### src/rtl/fifo_pkg.sv
// Shared helpers for the async FIFO pointer logic: gray/binary conversion and pointer types.
package fifo_pkg;

    localparam int FIFO_ADDR_WIDTH = 4;
    localparam int PTR_WIDE_W      = 32;

    typedef logic [FIFO_ADDR_WIDTH:0] ptr_t;
    typedef logic [PTR_WIDE_W-1:0]    ptr_wide_t;

    // Zero-extended inputs keep both conversions exact for any pointer narrower than 32 bits.
    function automatic ptr_wide_t bin2gray(input ptr_wide_t bin);
        return bin ^ (bin >> 1);
    endfunction

    function automatic ptr_wide_t gray2bin(input ptr_wide_t gray);
        ptr_wide_t bin;
        bin = '0;
        for (int i = 0; i < PTR_WIDE_W; i++) begin
            bin[i] = ^(gray >> i);
        end
        return bin;
    endfunction

endpackage

### src/rtl/fifo_gray2bin.sv
// Combinational gray-to-binary converter: each binary bit is the XOR of all gray bits at or above it.
module fifo_gray2bin #(
    parameter int W = 5
) (
    input  logic [W-1:0] gray,
    output logic [W-1:0] bin
);

    for (genvar i = 0; i < W; i++) begin : g_prefix
        assign bin[i] = ^gray[W-1:i];
    end

endmodule

### src/rtl/fifo_wptr_full.sv
// Write-side pointer and full/occupancy flags of an async FIFO, all in the clk domain.
// Optional sticky overflow flag wovf when ASYNC_FIFO_WOVF_EN is defined.
module fifo_wptr_full
    import fifo_pkg::*;
#(
    parameter int ADDR_WIDTH = FIFO_ADDR_WIDTH,
    parameter int AF_THRESH  = 12
) (
    input  logic                  clk,
    input  logic                  rst,
    input  logic                  winc,
    input  logic [ADDR_WIDTH:0]   wq2_rptr,
    output logic [ADDR_WIDTH-1:0] waddr,
    output logic [ADDR_WIDTH:0]   wptr,
    output logic                  wfull,
    output logic [ADDR_WIDTH:0]   wcount,
    output logic                  almost_full
`ifdef ASYNC_FIFO_WOVF_EN
    ,
    output logic                  wovf
`endif
);

    localparam int             PW     = ADDR_WIDTH + 1;
    localparam logic [PW-1:0]  AF_VAL = PW'(AF_THRESH);

    logic [PW-1:0] wbin_q;
    logic [PW-1:0] wptr_q;
    logic          wfull_q;
    logic [PW-1:0] wcount_q;
    logic          af_q;

    logic          write_ok;
    logic [PW-1:0] wbin_next;
    logic [PW-1:0] wgray_next;
    logic [PW-1:0] full_match;
    logic [PW-1:0] rbin;
    logic [PW-1:0] wcount_next;
    logic          full_next;
    logic          af_next;

    fifo_gray2bin #(.W(PW)) u_rptr_g2b (
        .gray (wq2_rptr),
        .bin  (rbin)
    );

    // A write while full is dropped, so the pointer can never lap the read side.
    assign write_ok    = winc & ~wfull_q;
    assign wbin_next   = wbin_q + PW'(write_ok);
    assign wgray_next  = PW'(bin2gray(ptr_wide_t'(wbin_next)));
    assign full_match  = {~wq2_rptr[PW-1:PW-2], wq2_rptr[PW-3:0]};
    assign full_next   = (wgray_next == full_match);
    assign wcount_next = wbin_next - rbin;
    assign af_next     = (wcount_next >= AF_VAL);

    // NOTE: non-blocking assignments here so every register samples pre-edge values together.
    always_ff @(posedge clk) begin
        if (rst) begin
            wbin_q   <= '0;
            wptr_q   <= '0;
            wfull_q  <= 1'b0;
            wcount_q <= '0;
            af_q     <= 1'b0;
        end else begin
            wbin_q   <= wbin_next;
            wptr_q   <= wgray_next;
            wfull_q  <= full_next;
            wcount_q <= wcount_next;
            af_q     <= af_next;
        end
    end

`ifdef ASYNC_FIFO_WOVF_EN
    logic wovf_q;

    always_ff @(posedge clk) begin
        if (rst) begin
            wovf_q <= 1'b0;
        end else begin
            wovf_q <= wovf_q | (winc & wfull_q);
        end
    end

    assign wovf = wovf_q;
`endif

    assign waddr       = wbin_q[ADDR_WIDTH-1:0];
    assign wptr        = wptr_q;
    assign wfull       = wfull_q;
    assign wcount      = wcount_q;
    assign almost_full = af_q;

endmodule
### config.mk
export PLATFORM = asap7
export DESIGN_NAME = fifo_wptr_full
export DESIGN_NICKNAME = d
export VERILOG_FILES = /design/src/rtl/fifo_pkg.sv /design/src/rtl/fifo_gray2bin.sv /design/src/rtl/fifo_wptr_full.sv
export SDC_FILE = /design/constraint.sdc
export NUM_CORES = 1
export LEC_CHECK = 0
export BUFFER_PORTS_ARGS = -buffer_cell BUFx2_ASAP7_75t_R
export CORE_MARGIN = 1
export CORE_UTILIZATION = 58
export CORNER = TC
export CTS_CLUSTER_SIZE = 28
export DETAILED_ROUTE_END_ITERATION = 12
export PLACE_DENSITY = 0.85
export SLEW_MARGIN = 10
export SYNTH_ARGS = -nofsm -noshare
export SYNTH_HDL_FRONTEND = slang
export SYNTH_HIERARCHICAL = 1
export SYNTH_MINIMUM_KEEP_SIZE = 0
export SYNTH_SLANG_ARGS = --single-unit
### constraint.sdc
# times in ps, capacitances in fF
create_clock -name clk -period 1492 [get_ports clk]
set_input_delay 447.6 -clock clk [delete_from_list [all_inputs] [get_ports clk]]
set_output_delay 447.6 -clock clk [all_outputs]
set_load 1 [all_outputs]
Word-level counts from Yosys, hierarchy flattened
Cells that the tools add are included.
W data, S select, Z words.
{ "classes": {"eq_ne": 1, "reduce_logical": 4, "magnitude_cmp": 1, "bitwise_logic": 4, "add_sub_neg": 2} }
{ "op_table": {"columns": ["operator", "count"], "rows": [
  ["$add A5 B1 Y5", 1],
  ["$eq A5 B5 Y1", 1],
  ["$ge A5 B4 Y1 const B", 1],
  ["$reduce_xor A5 Y1", 1],
  ["$sub A5 B5 Y5", 1],
  ["$xor A5 B4 Y5", 1],
  ["$reduce_xor A4 Y1", 1],
  ["$reduce_xor A3 Y1", 1],
  ["$not A2 Y2", 1],
  ["$reduce_xor A2 Y1", 1],
  ["$and A1 B1 Y1", 1],
  ["$not A1 Y1", 1]
]} }
{ "totals": {"wordCells": 17, "in_bits": 8, "ff_bits": 17} }

Depth between registers and ports, before layout
Gate-level depths: netlist of run 1.
{ "logic_depth": {"word_depth": 5, "ltp_mapped": 12, "mapped_depth_nobuf": 12} }

Modules after synthesis
The synthesis of run 1 kept the hierarchy.
{ "by_module_without_submodules": {"columns": ["mod", "area_each_um2", "cells_per_inst", "instances", "seq_area_each_um2"], "rows": [
  ["fifo_wptr_full", 13.399, 104, 1, 4.666],
  ["fifo_gray2bin", 0.889, 6, 1, 0.000]
]} }

Worst setup path before layout of run 1
Ideal clock, no wire load.
{ "synth_path": {"path_kind": "input-to-reg", "from": "input wq2_rptr[4]", "to": "register af_q, in the netlist almost_full", "setup_ps": 21.5, "arrival_time_ps": 801.0, "required_time_ps": 1470.5, "slack_ps": 669.4, "cell_stages": 12, "cell_sequence": "XOR2x2 XNOR2x2 XOR2x1 NAND2x1 FAx1 FAx1 XNOR2x2 XNOR2x2 XNOR2x2 AND2x2 NAND2x1 OAI21x1"} }
{ "synth_between": {"elab_chain_len": 3} }
{ "synth_lines": {"columns": ["item", "line_no", "text"], "rows": [
  ["start: declaration", "fifo_wptr_full.sv:12", "input logic [ADDR_WIDTH:0] wq2_rptr,"],
  ["$reduce_xor A4 Y1", "fifo_gray2bin.sv:10", "assign bin[i] = ^gray[W-1:i];"],
  ["named net rbin[1]", "fifo_wptr_full.sv:37", "logic [PW-1:0] rbin;"],
  ["$sub A5 B5 Y5", "fifo_wptr_full.sv:53", "assign wcount_next = wbin_next - rbin;"],
  ["$ge A5 B4 Y1", "fifo_wptr_full.sv:54", "assign af_next = (wcount_next >= AF_VAL);"],
  ["end signal: assignment", "fifo_wptr_full.sv:69", "af_q <= af_next;"],
  ["end: declaration", "fifo_wptr_full.sv:31", "logic af_q;"]
]} }
The timed path passes the listed nets, and every way through them passes these cells.
A chain may end at the register's enable or synchronous reset.

Worst setup path after layout of run 1
{ "layout_path": {"from": "input wq2_rptr[4]", "to": "register af_q, in the netlist almost_full"} }
{ "layout_between": {"elab_chain_len": 3} }
{ "layout_lines": {"columns": ["item", "line_no"], "rows": [
  ["$reduce_xor A2 Y1", "fifo_gray2bin.sv:10"],
  ["named net rbin[3]", "fifo_wptr_full.sv:37"],
  ["$sub A5 B5 Y5", "fifo_wptr_full.sv:53"],
  ["$ge A5 B4 Y1", "fifo_wptr_full.sv:54"]
]} }
The timed path passes the listed nets, and every way through them passes these cells.

==> results.cfg, run 1 <==
[outcome]
run_status = finished, final reports clean

[placed_design]
placement.cell_area_um2 = 16.8
hpwlAfterDp_um = 178
gp_routability_congestion = 0.463
placement.io_buffers = 23
placedCellCount = 166
place_ws_ps = 619

[routing]
detail_route.vias_per_cell = 5.35
num_vias = 904
route.final.wire_length_um = 207
initialDrtViolationCount = 30
detail_route.first_pass.iterations = 2
final_antenna_net_count = 0
route.detailed.wl_per_inst_um = 1.22
drc = 0

[setup_path]
setup.worst_path.start_class = primary input
crit_type = in -> reg
worstPathArrival_ps = 865
critPathSlowestCell = XOR2x2
worst-endpoint-required_ps = 1531
timing.critical_path.cells = BUFx2 > XOR2x2 > XNOR2x2 > XOR2x1 > NAND2x1 > FAx1 > FAx1 > XNOR2x2 > XNOR2x2 > XNOR2x2 > AND2x2 > NAND2x1 > OAI21x1
critical_path.max_stage_delay_ps = 49
critical-path-top-cell-by-count = XNOR2x2
worst_setup_path_end_kind = register
crit_path_max_fanout = 8

[global_route]
grt_first_pass_wirelength_um = 372
grt_pass1_vias = 908
grt_usage = 0.0588
grt_start_max_net_pins = 14
gr-total-overflow = 0

[synthesis]
synth-compound-area-share = 0.0929
netlist-cell-type-count = 27
synth_simple_gate_area_share = 0.222
syn-num-nets = 120
post_synth_instance_area_um2 = 14.3
yosys_warnings = 33
synth.avg_cell_area_um2 = 0.130
synth_sequential_area_ratio = 0.327
main_combinational_cell_family_by_area_after_synthesis = XOR/XNOR gates
post_synthesis_register_bit_count = 16
yosys.area_share.xor_xnor = 0.229
post_synthesis_cell_count = 110
post_synth_fa_ha_maj_area_fraction = 0.0469

[clock_tree]
tritoncts = built
clock_tree_sinks = 16
number_of_clock_buffers_inserted_by_tritoncts = 3
cts_post_setup_buffers_inserted = 0
clk_transition_reported_paths_ps = 27
htree_levels = 1
holdBufCountCts = 0
clock_path_buffers = 2
cts-root-buf = BUFx2
worst_skew_pair.late_latency_ps = 43
post_cts_resize_count = 0

[sta]
finalCriticalPeriod_ps = 826
finalSetupViolCount = 0
setup_total_negative_slack_ps = 0
hold_violations = 0
timing.final.ws_setup_ps = 666
maximum_achievable_frequency_ghz = 1.21
min_period_over_period = 0.554
drv_slew = 0
worst-slew-pin-transition_ps = 107
holdWs_ps = 79.6
grt_setup_unrepaired = no
max-slew-margin-rel = 0.664
finalClockSkew_ps = 2.58

[flow_run]
cap_viol_max_count = 0

[die]
i_o_pin_cnt = 24
die-height_um = 6.96
initial_core_util = 0.598
chip_width_um = 6.96
core.rowCount = 18
die-area_um2 = 48.5
core_area_um2 = 23.9

[power]
cellLeakagePower_nw = 14.1
power_per_cell_area_nw_per_um2 = 2060
power.ir.vdd_worst_mv = 0.715

[finish]
most_common_cell_after_layout_fill_and_taps_aside = BUFx2
final_layout_size_suffix_gt1_frac = 0.459
area_growth_pct = 19.1
antenna_cells = 0
number_of_non_filler_instances_in_the_completed_layout = 169
mostFrequentLayoutCells = 26 x BUFx2, 22 x INVx1, 16 x DFFHQNx1
final_nets = 145
post-route-cell-area_um2 = 17.0

[worst_hold_path]
hold_path_class = reg -> reg
==> path summary, 6_finish.rpt <==
path | start | to | slack (ps) | depth (start not counted)
setup reg to reg | wfull | almost_full | 1077 | 11
setup / recovery | wq2_rptr[4] | almost_full | 666 | 13
hold / removal | wbin_q[4] | wptr[3] | 80 | 2
hold reg to reg | wbin_q[4] | wptr[3] | 80 | 2
==> report_power, final <==
group          leakage, nW    total, W  internal (W)  switching, W
clock network        0.205  0.00000589    0.00000210    0.00000380
logic                 10.3   0.0000136    0.00000735    0.00000622
registers             3.58   0.0000156     0.0000150   0.000000612
total                 14.1   0.0000351     0.0000244     0.0000106
==> metal layers <==
layer	vias to the layer above	global-route usage	routed length, um
M6	0	0	0
M3	51	0.129	109
M1	376	-	-
M2	457	0.105	69
M5	0	0.0278	10
M7	-	0	0
M4	20	0.0247	17
==> final cells by class <==
cell class	instances	area [um2]
repair buffers	23	1.68
flip-flops and latches	16	4.67
fillers	141	6.87
clock buffers	3	0.219
multi-input cells	69	8.44
inverters	22	0.962
well taps	36	1.05
==> logic make-up (layout without fill, tap and decap cells) <==
kind of cell / count (synthesis) / count (layout)
simple gates: 34 / 34
xor+xnor: 20 / 20
buf+inv: 25 / 48
fa+ha+maj: 4 / 4
flops: 16 / 16
compound gates: 11 / 11
==> stage by stage <==
step / total power [W] / utilization
floorplan: 0.0000270 / -
global placement: 0.0000296 / 0.703
detailed placement: 0.0000298 / 0.703
CTS: 0.0000353 / 0.712
global route: 0.0000363 / 0.712
finish: 0.0000351 / 0.712
==> state kept, by name, summed over array words and instances (netlist names) <==
name	cells
almost_full	1
wfull	1
wcount	5
wptr	4
wbin_q	5
==> cells in the mapped netlist <==
cell | count | area share
XNOR2x2 | 10 | 0.11
AND4x2 | 1 | 0.0082
OR2x2 | 1 | 0.0061
XOR2x2 | 6 | 0.067
OAI21x1 | 1 | 0.0082
INVx1 | 22 | 0.067
OR2x6 | 1 | 0.012
MAJx2 | 2 | 0.018
OA22x2 | 1 | 0.010
BUFx2 | 3 | 0.015
NOR2x1 | 11 | 0.067
AO21x1 | 1 | 0.0061
DFFHQNx1 | 16 | 0.33
NAND2x2 | 1 | 0.010
FAx1 | 2 | 0.029
XNOR2x1 | 3 | 0.037
OA21x2 | 4 | 0.029
AO22x1 | 1 | 0.0092
OR3x1 | 7 | 0.043
AOI21x1 | 1 | 0.0082
XOR2x1 | 1 | 0.012
AO222x2 | 1 | 0.012
OR4x2 | 1 | 0.0082
NAND2x1 | 3 | 0.018
AO221x1 | 1 | 0.010
AND3x1 | 2 | 0.012
AND2x2 | 6 | 0.037
==> worst max-delay path, delay by kind of cell <==
family / cells / cell delay (ps)
AO/OA/AOI/OAI: 1 / 14
XOR/XNOR: 6 / 227
adder cells (fa/ha/maj): 2 / 92
AND/OR/NAND/NOR: 3 / 58
buffers and inverters: 1 / 23
(Power assumes the default switching activity.)
==> run 2, diff against run 1 <==
- ABC_AREA: unset -> 1
- CORE_UTILIZATION: 58 -> 55
- PLACE_DENSITY: 0.85 -> 0.8
- clock period: 1492 -> 845 ps (I/O delays scaled with it)
==> run 2 against run 1 <==
- wire length rose by 12%
- worst setup slack got worse by 350 ps
- critical path depth fell by 3
- global-route usage barely moved
- hold slack improved by 5.6 ps
- register-to-register slack got worse by 580 ps
- cell area rose by 11%
- power rose by 62%
- critical path type unchanged
- critical endpoint unchanged
- largest cell class unchanged
==> results.cfg, run 2 <==
[setup_path]
timing.critical_path.cells = BUFx2 > XOR2x2 > NAND2x1 > AOI21x1 > NOR2x1 > NAND2x1 > FAx1 > FAx1 > OAI21x1 > AOI21x1
worstReg2RegEnd = almost_full
reg2reg_depth = 8
worst-path-buf-inv = 1
critical_path.max_stage_delay_ps = 82
crit_path_max_fanout = 7
critPathLaunch = wq2_rptr[4]
critical_path.reg2reg.startpoint = wfull
worst_setup_path_end_kind = register
crit_type = in -> reg
timing.critical_path.to = almost_full
critPathSlowestCell = FAx1
worstPathArrival_ps = 559
setup.worst_path.start_class = primary input
worst-endpoint-required_ps = 874
cp_num_cells = 10
timing.critical_path.max_delay_family = adder cells
r2r_slack_ps = 492

[placed_design]
placement.io_buffers = 23
hpwlAfterDp_um = 209
gp_routability_congestion = 0.476
placement.cell_area_um2 = 18.7

[global_route]
grt_pass1_vias = 1023
grt_start_max_net_pins = 10
grt_usage = 0.0591
grt_first_pass_wirelength_um = 432
gr-total-overflow = 0

[synthesis]
netlist-cell-type-count = 28
synth_area_leaders = DFFHQNx1 29%, NOR2x1 9.2%, OAI21x1 7.2%
yosys_warnings = 33
yosys.area.top_type = DFFHQNx1
netlist.area_leader.share = 0.289
synth.avg_cell_area_um2 = 0.125
post_synthesis_cell_count = 129
synth_top_cells_by_count = 23 x INVx1, 17 x NOR2x1, 16 x DFFHQNx1
async_flop_share = 0
post_synthesis_register_bit_count = 16
syn-num-nets = 139
synth_sequential_area_ratio = 0.289
synthMostInstantiatedCell = INVx1
post_synth_instance_area_um2 = 16.1
synth_ff_type = DFFHQNx1

[clock_tree]
worst_skew_pair.late_latency_ps = 42
cts_post_setup_buffers_inserted = 0
clk_transition_reported_paths_ps = 26
clock_path_buffers = 2
cts-root-buf = BUFx2
tritoncts = built
htree_levels = 1
clock_tree_sinks = 16
post_cts_resize_count = 0
holdBufCountCts = 0
number_of_clock_buffers_inserted_by_tritoncts = 3

[routing]
detail_route.first_pass.iterations = 2
route.final.wire_length_um = 232
initialDrtViolationCount = 13
num_vias = 1009
final_antenna_net_count = 0
drc = 0
route.detailed.wl_per_inst_um = 1.22
detail_route.vias_per_cell = 5.31

[die]
chip_width_um = 7.42
core_area_um2 = 27.4
initial_core_util = 0.589
die-area_um2 = 55.0
die-height_um = 7.42
i_o_pin_cnt = 24
core.rowCount = 19

[power]
cellLeakagePower_nw = 14.7
power_per_cell_area_nw_per_um2 = 3010
power.ir.vdd_worst_mv = 1.89

[finish]
most_common_cell_after_layout_fill_and_taps_aside = BUFx2
final_layout_size_suffix_gt1_frac = 0.355
antenna_cells = 0
final_nets = 164
mostFrequentLayoutCells = 26 x BUFx2, 23 x INVx1, 17 x NOR2x1
post-route-cell-area_um2 = 18.9
area_growth_pct = 17.2

[sta]
maximum_achievable_frequency_ghz = 1.89
finalClockSkew_ps = 2.70
finalCriticalPeriod_ps = 530
setup_total_negative_slack_ps = 0
drv_slew = 0
grt_setup_unrepaired = no
worst-slew-pin-transition_ps = 88.8
finalSetupViolCount = 0
hold_violations = 0
min_period_over_period = 0.628
max-slew-margin-rel = 0.723

[outcome]
run_status = finished, final reports clean

[worst_hold_path]
hold_path_class = reg -> reg

[flow_run]
cap_viol_max_count = 0
==> run 2: cell types whose count changed in the layout (fill, tap and decap cells not counted), moves of 4 or more <==
cell     before  now
OAI21x1       1   10
XNOR2x2      10    1
AOI21x1       1    9
NOR2x1       11   17
NAND2x2       1    5
OR3x1         7    1
NAND3x1       0    5
==> run 2: power breakdown <==
part           internal [W]  leakage (nW)  switching [W]
clock            0.00000370         0.205     0.00000642
sequential        0.0000253          3.59     0.00000112
combinational    0.00000900          10.9      0.0000113
==> run 2: stage by stage <==
step                      total power (W)  instances  hold WS [ps]  utilization  worst slack, ps
final                           0.0000568        190          85.2        0.690              315
after global routing            0.0000591        190          88.9        0.690              297
after CTS                       0.0000573        190          85.1        0.690              315
after detailed placement        0.0000479        187          85.5        0.682              264
after global placement          0.0000476        187          83.9        0.682              269
after floorplan                 0.0000436        129          80.8            -              313
==> run 2: worst reg2reg max path: stages, from the launching register on <==
cell and delay [ps]:
DFFHQNx1 71, NAND2x2 30, AND2x2 27, OR2x4 28
NAND2x1 15, FAx1 50, FAx1 83, OAI21x1 23
AOI21x1 13
==> run 2: area by class of cell <==
type	count	area, um2
Sequential cell	16	4.67
Fill cell	152	8.51
Inverter	27	1.28
Multi-Input combinational cell	83	9.96
Tap cell	38	1.11
Timing Repair Buffer	23	1.68
Clock buffer	3	0.219
==> run 2: per-layer routing <==
metal	part of all wire	vias up	GRT usage	routed length, um
M7	0	-	0	0
M6	0	0	0	0
M5	0.043	0	0.0288	10
M4	0.078	9	0.0174	18
M3	0.49	40	0.119	113
M2	0.38	529	0.123	89
M1	-	431	-	-
==> run 2: how the worst min path moves through the flow <==
stage	start	end	slack [ps]	depth (start not counted)
after floorplan	wbin_q[4]	wbin_q[4]	81	2
after global placement	wbin_q[4]	wbin_q[4]	84	2
after detailed placement	wbin_q[4]	wbin_q[4]	85	2
after CTS	wbin_q[4]	wbin_q[4]	85	2
after global routing	wbin_q[4]	wbin_q[4]	89	2
final	wbin_q[4]	wbin_q[4]	85	2
==> run 2: kinds of logic after synthesis <==
group,after synthesis,synth area share
buf+inv,30,0.0939
compound gates,23,0.164
simple gates,49,0.336
flops,16,0.289
xor+xnor,9,0.0912
fa+ha+maj,2,0.0253
